**src/rtl/eth_pcs_rx_gearbox.sv**
```systemverilog
// eth_pcs_rx_gearbox: 32:66 receive gearbox re-framing PMA words into sync header plus two data halves, with one-bit slip
module eth_pcs_rx_gearbox #(
  parameter int W_DATA           = 32,
  parameter int W_SYNC           = 2,
  parameter int W_RX_GEARBOX_BUF = 2*W_DATA+1,
  parameter int W_TRANS_PER_BLK  = 1
) (
  input  logic                       i_clk,
  input  logic                       i_reset,
  input  logic [W_DATA-1:0]          i_pma_data,
  input  logic                       i_slip,
  output logic                       o_valid,
  output logic [W_SYNC-1:0]          o_sync_data,
  output logic [W_DATA-1:0]          o_data,
  output logic [W_TRANS_PER_BLK-1:0] o_trans_cnt
);
  localparam int B  = W_RX_GEARBOX_BUF;
  localparam int WF = $clog2(W_DATA+2);
  localparam int WA = WF+1;
  localparam logic [WA-1:0] A_DATA  = WA'(W_DATA);
  localparam logic [WA-1:0] A_FIRST = WA'(W_SYNC+W_DATA);
  logic [B-1:0]               buf_q, buf_d, merged, slipped;
  logic [WF-1:0]              fill_q, fill_d;
  logic [WA-1:0]              avail;
  logic                       phase_q, phase_d, valid_q, valid_d, emit0, emit1;
  logic [W_SYNC-1:0]          sync_q, sync_d;
  logic [W_DATA-1:0]          data_q, data_d;
  logic [W_TRANS_PER_BLK-1:0] trans_q, trans_d;
  // buffer is left-justified: oldest bit at the MSB, unused bits below the fill level are zero
  always_comb begin
    merged  = buf_q | ({i_pma_data, {(B-W_DATA){1'b0}}} >> fill_q);
    slipped = i_slip ? merged << 1 : merged;
    avail   = WA'(fill_q) + A_DATA - WA'(i_slip);
    emit0   = !phase_q && avail >= A_FIRST;
    emit1   = phase_q && avail >= A_DATA;
    buf_d   = emit0 ? slipped << (W_SYNC+W_DATA) : emit1 ? slipped << W_DATA : slipped;
    fill_d  = WF'(emit0 ? avail - A_FIRST : emit1 ? avail - A_DATA : avail);
    phase_d = (emit0 || emit1) ? !phase_q : phase_q;
    valid_d = emit0 || emit1;
    sync_d  = emit0 ? slipped[B-1 -: W_SYNC] : sync_q;
    data_d  = emit0 ? slipped[B-1-W_SYNC -: W_DATA] : emit1 ? slipped[B-1 -: W_DATA] : data_q;
    trans_d = emit0 ? '0 : emit1 ? W_TRANS_PER_BLK'(1) : trans_q;
  end
  always_ff @(posedge i_clk) begin
    if (!i_reset) begin
      buf_q   <= '0;
      fill_q  <= '0;
      phase_q <= 1'b0;
      valid_q <= 1'b0;
      sync_q  <= '0;
      data_q  <= '0;
      trans_q <= '0;
    end else begin
      buf_q   <= buf_d;
      fill_q  <= fill_d;
      phase_q <= phase_d;
      valid_q <= valid_d;
      sync_q  <= sync_d;
      data_q  <= data_d;
      trans_q <= trans_d;
    end
  end
  assign o_valid     = valid_q;
  assign o_sync_data = sync_q;
  assign o_data      = data_q;
  assign o_trans_cnt = trans_q;
endmodule

```
**config.mk**
```make
export PLATFORM = ihp-sg13g2
export DESIGN_NAME = eth_pcs_rx_gearbox
export DESIGN_NICKNAME = d
export VERILOG_FILES = /design/src/rtl/eth_pcs_rx_gearbox.sv
export SDC_FILE = /design/constraint.sdc
export NUM_CORES = 1
export LEC_CHECK = 0
export BUFFER_PORTS_ARGS = -buffer_cell sg13g2_buf_2
export CAP_MARGIN = 20
export CORE_MARGIN = 18
export CORE_UTILIZATION = 34
export CTS_CLUSTER_SIZE = 6
export DETAILED_ROUTE_END_ITERATION = 10
export MAX_ROUTING_LAYER = Metal4
export PLACE_DENSITY = 0.59
export SYNTH_ARGS = -nofsm -noshare
export SYNTH_HDL_FRONTEND = slang
export SYNTH_SLANG_ARGS = --single-unit
```
**constraint.sdc**
```tcl
create_clock -name i_clk -period 4.21 [get_ports i_clk]
set_input_delay 0.842 -clock i_clk [delete_from_list [all_inputs] [get_ports i_clk]]
set_output_delay 0.842 -clock i_clk [all_outputs]
set_load 0.02 [all_outputs]
```
==> impl_metrics.env, run 1 <==
export IMPL_finalPower_uw=6590
export IMPL_violations="fanout limit"
export IMPL_hold_viol=0
export IMPL_crit_fanout=8
export IMPL_wl_um=44800
export IMPL_finClkSkew_ns=0.0118
export IMPL_grt_setup_unrepaired="no"
export IMPL_ys_seq_elements=108
export IMPL_synth_top_cell_area_share=0.324
export IMPL_cts_buffer_depth=2
export IMPL_htreeDepth=4
export IMPL_num_vias=8847
export IMPL_num_rows=57
export IMPL_drv_fanout=1
export IMPL_synth_compound_gate_area_share=0.183
export IMPL_cts_setup_buffers=0
export IMPL_pin_count=71
export IMPL_timing_setup_tns_ns=0
export IMPL_cp_arrival_ns=2.62
export IMPL_grt_max_degree=17
export IMPL_cts_buffers=17
export IMPL_cts_tree="built"
export IMPL_crit_slowest_cell="buf_1"
export IMPL_drt_iter0_markers=720
export IMPL_drive_gt1_frac=0.0823
export IMPL_via_per_inst=7.28
export IMPL_drv_slew=0
export IMPL_power_density_nw_per_um2=364
export IMPL_worst_slew_pin_slew_ns=0.413
export IMPL_max_freq_ghz=0.409
export IMPL_syn2layout_area_growth_pct=10.6
export IMPL_fin_nets=1248
export IMPL_ant_nets=0
export IMPL_netlist_top_cells_area="dfrbpq_1 (32%), mux4_1 (11%), mux2_1 (8.3%)"
export IMPL_hpwlAfterDp_um=36700
export IMPL_antenna_found_initial=0
export IMPL_core_um2=47200
export IMPL_wl_per_cell_um=36.9
export IMPL_n_tap_cell=0
export IMPL_place_congestion=0.651
export IMPL_drv_cap=0
export IMPL_yosysWarningCount=1
export IMPL_worstSkewPairLatency_ns=0.31
export IMPL_antenna_cells=0
export IMPL_fin_crit_sh=0.581
export IMPL_synthCells=1003
export IMPL_setup_viol=0
export IMPL_most_common_layout_cells="buf_1 (116), dfrbpq_1 (108), tiehi (108)"
export IMPL_avgSynthCellArea_um2=16.3
export IMPL_ys_types=37
export IMPL_die_w_um=255
export IMPL_first_global_vias=8868
export IMPL_cts_sinks=108
export IMPL_yosys_mux_area_fraction=0.204
export IMPL_timing_slew_headroom=0.835
export IMPL_yosys_area_share_simple=0.201
export IMPL_setup_worst_path_start_class="flop"
export IMPL_synthesis_area_um2=16300
export IMPL_track_usage=0.125
export IMPL_cp_end_kind="flop"
export IMPL_overflow=0
export IMPL_crit_required_ns=4.38
export IMPL_min_period_ns=2.44
export IMPL_root_buffer="buf_8"
export IMPL_path_cells="buf_1 -> buf_1 -> mux4_1 -> mux2_1 -> and2_1 -> nand3b_1 -> a221oi_1 -> nand2b_1 -> a221oi_1"
export IMPL_min_path_type="reg -> reg"
export IMPL_synth_seq_area_share=0.324
export IMPL_synth_area_leader_cell="dfrbpq_1"
export IMPL_drcViolationCount=0
export IMPL_irDropWorstVdd_mv=10.2
export IMPL_numPortBuffers=70
export IMPL_p_leak_uw=1.89
export IMPL_initial_core_util=0.346
export IMPL_synth_comb_area_leader="multiplexers"
export IMPL_die_y_um=255
export IMPL_layout_commonest_cell="buf_1"
export IMPL_cts_clk_slew_worst_paths_ns=0.03
export IMPL_grt_pass1_wl_um=66800
export IMPL_path_class="reg -> reg"
export IMPL_die_area_um2=65100
export IMPL_status="finished, violations left"
export IMPL_dr_pass1_iters=6
export IMPL_synthXorXnorAreaFrac=0.00355
export IMPL_synth_ff_type="dfrbpq_1"
export IMPL_cts_resized=0
export IMPL_ctsHoldBuffers=0
export IMPL_critical_path_max_stage_delay_ns=0.36
flip-flops by register name (all words and copies together) (netlist names):
name	count
phase_q	1
fill_q	6
buf_q	65
o_sync_data	2
o_trans_cnt	1
o_valid	1
o_data	32
power breakdown:
group | internal, uW | switching, uW
Combinational | 1420 | 2290
Sequential | 1890 | 110
Clock | 572 | 302
Total | 3880 | 2710
synth_stat cells (5+ instances only):
cell / n
a21o_1: 33
a21oi_1: 93
a221oi_1: 61
a22oi_1: 47
and2_1: 53
and3_1: 14
buf_1: 54
buf_16: 5
buf_2: 20
buf_4: 6
buf_8: 17
dfrbpq_1: 108
inv_1: 14
mux2_1: 75
mux2_2: 5
mux4_1: 49
nand2_1: 77
nand2b_1: 21
nand3_1: 52
nand4_1: 14
nor2_1: 69
nor2b_1: 11
nor3_1: 18
nor4_1: 6
o21ai_1: 35
or2_1: 17
or3_1: 7
final cells by class:
| type | count | area [um^2] |
|---|---|---|
| fillers | 3042 | 29100 |
| repair buffers | 186 | 1480 |
| multi-input cells | 776 | 9660 |
| clock buffers | 17 | 749 |
| inverters | 16 | 94.3 |
| flip-flops and latches | 108 | 5290 |
| clock inverters | 4 | 21.8 |
| tie cells | 108 | 784 |
logic make-up (layout without fill, tap and decap cells):
family,after synthesis,after routing
and+or+nand+nor,373,373
DFF,108,108
AOI/OAI and AO/OA,270,270
other,1,108
xor gates and xnor gates,4,4
muxes,129,129
buffers and inverters,118,223
path summary, 6_finish.rpt:
kind / from / to / slack (ns) / cells after the start
worst min register to register: o_trans_cnt / o_trans_cnt / 0.32 / 2
worst max register to register: fill_q[1] / o_data[14] / 1.77 / 9
worst max-delay path: fill_q[1] / o_data[14] / 1.77 / 9
worst min-delay path: o_trans_cnt / o_trans_cnt / 0.32 / 2
stage by stage:
step	utilization	setup slack, ns	hold WS, ns	area, um^2	std cells
after global placement	0.367	1.68	0.296	17300	1194
final	0.383	1.77	0.316	18100	1215
after CTS	0.383	1.81	0.315	18100	1215
after floorplan	-	2.09	0.291	17100	1110
after detailed placement	0.367	1.59	0.294	17300	1194
after global routing	0.383	1.65	0.336	18100	1215
layer usage:
metal / track usage / share of wire / wire (um) / vias to the layer above
Metal5: - / 0 / 0 / -
Metal4: 0.00506 / 0.072 / 3210 / 0
Metal3: 0.137 / 0.43 / 19200 / 446
Metal2: 0.230 / 0.50 / 22500 / 4209
Metal1: - / - / - / 4192
worst max-delay path, delay by kind of cell, from the launching register on:
kind                   cells  cell delay, ns
AOI/OAI and AO/OA          2            0.43
and+or+nand+nor            3            0.54
buffers and inverters      2            0.56
muxes                      2            0.58
DFF                        1            0.20
(Power assumes the default switching activity.)
==> run 2: changes to the inputs <==
- clock period: 4.21 -> 2.5 ns (I/O delays scaled with it)
==> run 2 against run 1 <==
Die area did not move. Sequential power rose by 69%. Largest power group unchanged. Flip-flop and latch count did not move. Highest routed layer unchanged. Critical endpoint is now buf_q[37]. Worst hold slack got worse by 0.0084 ns. Utilization rose by 0.41 points. Setup slack got worse by 1.6 ns. Power rose by 70%. Critical path type unchanged. Cell area rose by 1.1%. The run still ends with fanout limit unresolved. Critical path depth fell by 1.
==> impl_metrics.env, run 2 (synthesis gave the netlist of run 1 again) <==
export IMPL_drv_cap=0
export IMPL_worst_slew_pin_slew_ns=0.520
export IMPL_largest_register_ffs=65
export IMPL_power_density_nw_per_um2=613
export IMPL_cts_tree="built"
export IMPL_overflow=0
export IMPL_antenna_cells=0
export IMPL_max_freq_ghz=0.432
export IMPL_numPortBuffers=70
export IMPL_drv_slew=0
export IMPL_dpl_cell_count=1218
export IMPL_setup_worst_path_start_class="flop"
export IMPL_initial_core_util=0.346
export IMPL_grt_setup_unrepaired="no"
export IMPL_root_buffer="buf_8"
export IMPL_cpMostUsedCell="mux4_1"
export IMPL_crit_slowest_cell="a221oi_1"
export IMPL_cts_sinks=108
export IMPL_cp_num_buf_inv=1
export IMPL_status="finished, violations left"
export IMPL_worstSkewPairLatency_ns=0.31
export IMPL_cts_clk_slew_worst_paths_ns=0.03
export IMPL_first_global_vias=8953
export IMPL_fin_util=0.387
export IMPL_die_y_um=255
export IMPL_cp_arrival_ns=2.50
export IMPL_track_usage=0.125
export IMPL_share_comb_of_total_power=0.565
export IMPL_finClkSkew_ns=0.0184
export IMPL_syn2layout_area_growth_pct=11.8
export IMPL_p_switching_uw=4590
export IMPL_layout_commonest_cell="buf_1"
export IMPL_p_leak_uw=1.88
export IMPL_irDropWorstVdd_mv=14.4
export IMPL_critical_path_max_stage_delay_ns=0.40
export IMPL_timing_setup_tns_ns=0
export IMPL_cp_top_family="multiplexers"
export IMPL_wl_per_cell_um=36.1
export IMPL_fin_crit_sh=0.926
export IMPL_most_common_layout_cells="buf_1 (130), dfrbpq_1 (108), tiehi (108)"
export IMPL_drv_fanout=1
export IMPL_ctsHoldBuffers=0
export IMPL_num_rows=57
export IMPL_drive_gt1_frac=0.0888
export IMPL_pwr_share_clk=0.133
export IMPL_cts_buffers=17
export IMPL_crit_fanout=8
export IMPL_die_w_um=255
export IMPL_crit_required_ns=2.69
export IMPL_hold_viol=0
export IMPL_hpwlAfterDp_um=36800
export IMPL_path_cells="buf_1 -> mux4_1 -> mux2_1 -> mux4_1 -> a221oi_1 -> nand2_1 -> nand4_1 -> nand3_1"
export IMPL_via_per_inst=7.08
export IMPL_dr_pass1_iters=5
export IMPL_multi_input_area_um2=9660
export IMPL_path_class="reg -> reg"
export IMPL_n_tap_cell=0
export IMPL_num_vias=8768
export IMPL_cts_setup_buffers=0
export IMPL_violations="fanout limit"
export IMPL_cts_resized=0
export IMPL_finalNonFillerCells=1239
export IMPL_ant_nets=0
export IMPL_drcViolationCount=0
export IMPL_timing_slew_headroom=0.792
export IMPL_sw_frac_of_total=0.410
export IMPL_fin_nets=1272
export IMPL_fin_hold_ws_ns=0.308
export IMPL_antenna_found_initial=0
export IMPL_setup_viol=0
export IMPL_htreeDepth=4
export IMPL_p_int_uw=6600
export IMPL_regMostFlops="buf_q"
export IMPL_cts_buffer_depth=2
export IMPL_min_period_ns=2.32
export IMPL_pin_count=71
export IMPL_place_congestion=0.686
export IMPL_min_path_type="reg -> reg"
export IMPL_wl_um=44800
export IMPL_drt_iter0_markers=690
export IMPL_core_um2=47200
export IMPL_cp_end_kind="flop"
export IMPL_grt_max_degree=17
export IMPL_grt_pass1_wl_um=66600
export IMPL_n_fill_cell=3056
export IMPL_die_area_um2=65100
export IMPL_seq_power_share=0.302
export IMPL_seqCellArea_um2=5290
## run 2: changes by cell type in the layout (fill, tap and decap cells not counted)
cell,change
buf_1,+14
buf_2,+10
## run 2: through the flow
step	instance area, um^2	setup slack, ns	power (uW)
after floorplan	17100	0.727	7890
after global placement	17500	0.230	9590
after detailed placement	17500	0.250	9600
after CTS	18300	0.235	11100
after global routing	18300	0.108	11800
final	18300	0.184	11200
## run 2: final cells by class
class	instances	share of cell area
tie cells	108	0.0429
multi-input cells	776	0.529
flip-flops and latches	108	0.290
repair buffers	210	0.0914
clock inverters	4	0.00119
clock buffers	17	0.0410
inverters	16	0.00516
## run 2: tightest hold or removal path, stage by stage (launching register included)
cell	delay [ns]
dfrbpq_1	0.18
nand2_1	0.03
a21oi_1	0.06
## run 2: power groups by stage
stage	clock, uW	sequential [uW]	combinational (uW)
after global routing	1570	3430	6820
final	1490	3380	6320
after floorplan	0	3430	4450
after CTS	1510	3390	6220
after global placement	0	3410	6180
after detailed placement	0	3410	6190
## run 2: layer usage
metal	global-route usage	vias to the layer above	routed length [um]
Metal1	-	4253	-
Metal2	0.224	4178	22400
Metal3	0.144	337	20100
Metal4	0.00153	0	2360
Metal5	-	-	0
## run 2: path summary, 6_finish.rpt
check | end | slack [ns] | cells after the start | from
max | buf_q[37] | 0.18 | 8 | fill_q[1]
min | o_sync_data[1] | 0.31 | 2 | o_sync_data[1]
max reg2reg | buf_q[37] | 0.18 | 8 | fill_q[1]
min reg2reg | o_sync_data[1] | 0.31 | 2 | o_sync_data[1]
==> run 3: changes to the inputs <==
- ABC_AREA: unset -> 1
==> run 3 against run 2 <==
The flow still finishes with violations (fanout limit). Global-route usage fell by 0.71 points. Final cell count up 25%. Via count increased by 6.3%. Clock power about the same.
==> impl_metrics.env, run 3 <==
export IMPL_cts_buffer_depth=2
export IMPL_yosys_area_share_simple=0.500
export IMPL_core_um2=45600
export IMPL_n_fill_cell=3044
export IMPL_fin_ws_ns=0.373
export IMPL_violations="fanout limit"
export IMPL_synth_area_leader_cell="dfrbpq_1"
export IMPL_ys_seq_elements=108
export IMPL_pin_count=71
export IMPL_avgSynthCellArea_um2=12.1
export IMPL_cts_tree="built"
export IMPL_drcViolationCount=0
export IMPL_synth_most_common_cell="nand3_1"
export IMPL_most_common_layout_cells="nand3_1 (401), nand2_1 (364), buf_1 (118)"
export IMPL_wl_um=40600
export IMPL_ys_types=32
export IMPL_initial_core_util=0.347
export IMPL_setup_worst_path_start_class="flop"
export IMPL_crit_required_ns=2.69
export IMPL_power_density_nw_per_um2=581
export IMPL_regMostFlops="buf_q"
export IMPL_layout_commonest_cell="nand3_1"
export IMPL_wl_per_cell_um=26.3
export IMPL_synth_ff_type="dfrbpq_1"
export IMPL_cts_resized=0
export IMPL_cp_arrival_ns=2.31
export IMPL_pre_cts_ws_ns=0.397
export IMPL_grt_setup_unrepaired="no"
export IMPL_crit_fanout=8
export IMPL_synthXorXnorAreaFrac=0
export IMPL_min_period_ns=2.13
export IMPL_first_global_vias=9542
export IMPL_synth_seq_area_share=0.334
export IMPL_largest_register_ffs=65
export IMPL_hpwlAfterDp_um=34900
export IMPL_cts_setup_buffers=0
export IMPL_yosysWarningCount=1
export IMPL_synth_comb_area_leader="simple AND/OR/NAND/NOR gates"
export IMPL_synthesis_area_um2=15800
export IMPL_antenna_cells=0
export IMPL_track_usage=0.118
export IMPL_hold_viol=0
export IMPL_drv_fanout=1
export IMPL_grt_max_degree=17
export IMPL_cp_startpoint="fill_q[0]"
export IMPL_drv_slew=0
export IMPL_path_class="reg -> reg"
export IMPL_num_rows=56
export IMPL_die_y_um=252
export IMPL_timing_setup_tns_ns=0
export IMPL_drt_iter0_markers=499
export IMPL_worst_slew_pin_slew_ns=0.318
export IMPL_status="finished, violations left"
export IMPL_numPortBuffers=70
export IMPL_synthCells=1309
export IMPL_via_per_inst=6.04
export IMPL_fin_crit_sh=0.851
export IMPL_place_congestion=0.668
export IMPL_root_buffer="buf_8"
export IMPL_worstSkewPairLatency_ns=0.31
export IMPL_netlist_top_cells_area="dfrbpq_1 (33%), nand3_1 (23%), nand2_1 (17%)"
export IMPL_min_path_type="reg -> reg"
export IMPL_ctsHoldBuffers=0
export IMPL_regToRegStartpoint="fill_q[0]"
export IMPL_die_w_um=252
export IMPL_cts_clk_slew_worst_paths_ns=0.03
export IMPL_syn2layout_area_growth_pct=12.6
export IMPL_drive_gt1_frac=0.0887
export IMPL_p_leak_uw=1.79
export IMPL_max_freq_ghz=0.470
export IMPL_yosys_mux_area_fraction=0.00344
export IMPL_die_area_um2=63400
export IMPL_cp_end_kind="flop"
export IMPL_grt_pass1_wl_um=61900
export IMPL_finClkSkew_ns=0.0108
export IMPL_synth_top_cell_area_share=0.334
export IMPL_irDropWorstVdd_mv=12.2
export IMPL_min_delay_start="o_data[11]"
export IMPL_fin_nets=1577
export IMPL_num_vias=9324
export IMPL_dr_pass1_iters=5
export IMPL_synth_compound_gate_area_share=0.0655
export IMPL_n_tap_cell=0
export IMPL_ant_nets=0
export IMPL_synth_common_cells="nand3_1 (401), nand2_1 (364), dfrbpq_1 (108)"
export IMPL_drv_cap=0
export IMPL_overflow=0
export IMPL_antenna_found_initial=0
export IMPL_cts_sinks=108
export IMPL_htreeDepth=4
export IMPL_cts_buffers=17
export IMPL_timing_slew_headroom=0.873
export IMPL_setup_viol=0
-- run 3: worst paths after layout --
kind	depth (start not counted)	end	slack, ns
worst min register to register	2	o_data[11]	0.29
worst max register to register	13	o_data[0]	0.37
worst min-delay path	2	o_data[11]	0.29
worst max-delay path	13	o_data[0]	0.37
-- run 3: cell families (layout without fill, tap and decap cells) --
group	after synthesis	in the layout
flops	108	108
other cells	1	108
mux	3	3
simple gates	937	937
compound gates	107	107
buf+inv	153	281
-- run 3: critical path, cell delays in order, from the launching register on --
cell and delay, ns:
dfrbpq_1 0.25, buf_1 0.16, buf_1 0.16, buf_1 0.16
nand2_1 0.07, nand3_1 0.13, nand3_1 0.09, nand3_1 0.13
nand3_1 0.09, nand3_1 0.19, o21ai_1 0.33, a21oi_1 0.15
nand2_1 0.06, nand2_1 0.04
-- run 3: cell type report --
class / instances / area, um^2 / share of cell area
Multi-Input combinational cell: 1047 / 9020 / 0.505
Inverter: 64 / 414 / 0.0232
Tie cell: 108 / 784 / 0.0439
Timing Repair Buffer: 196 / 1570 / 0.0880
Sequential cell: 108 / 5290 / 0.296
Clock buffer: 17 / 749 / 0.0420
Clock inverter: 4 / 21.8 / 0.00122
-- run 3: stage by stage --
| stage | power (uW) | cell area [um^2] | hold WS [ns] | cells | util |
|---|---|---|---|---|---|
| 2_1_floorplan | 7360 | 16600 | 0.325 | 1416 | - |
| 3_3_place_gp | 8830 | 17100 | 0.284 | 1523 | 0.374 |
| 3_5_place_dp | 8870 | 17100 | 0.284 | 1523 | 0.374 |
| 4_1_cts | 10400 | 17800 | 0.295 | 1544 | 0.391 |
| 5_1_grt | 11200 | 17800 | 0.311 | 1544 | 0.391 |
| 6_report | 10400 | 17800 | 0.292 | 1544 | 0.391 |
-- run 3: where the power goes --
part	switching, uW	internal [uW]
Combinational	3780	1750
Sequential	165	3180
Clock	512	963
Total	4460	5900
-- run 3: routing by layer --
metal / track usage / vias up / wire length (um)
Metal4: 0.00254 / 0 / 1630
Metal1: - / 4836 / -
Metal2: 0.188 / 4279 / 18800
Metal5: - / - / 0
Metal3: 0.153 / 209 / 20300
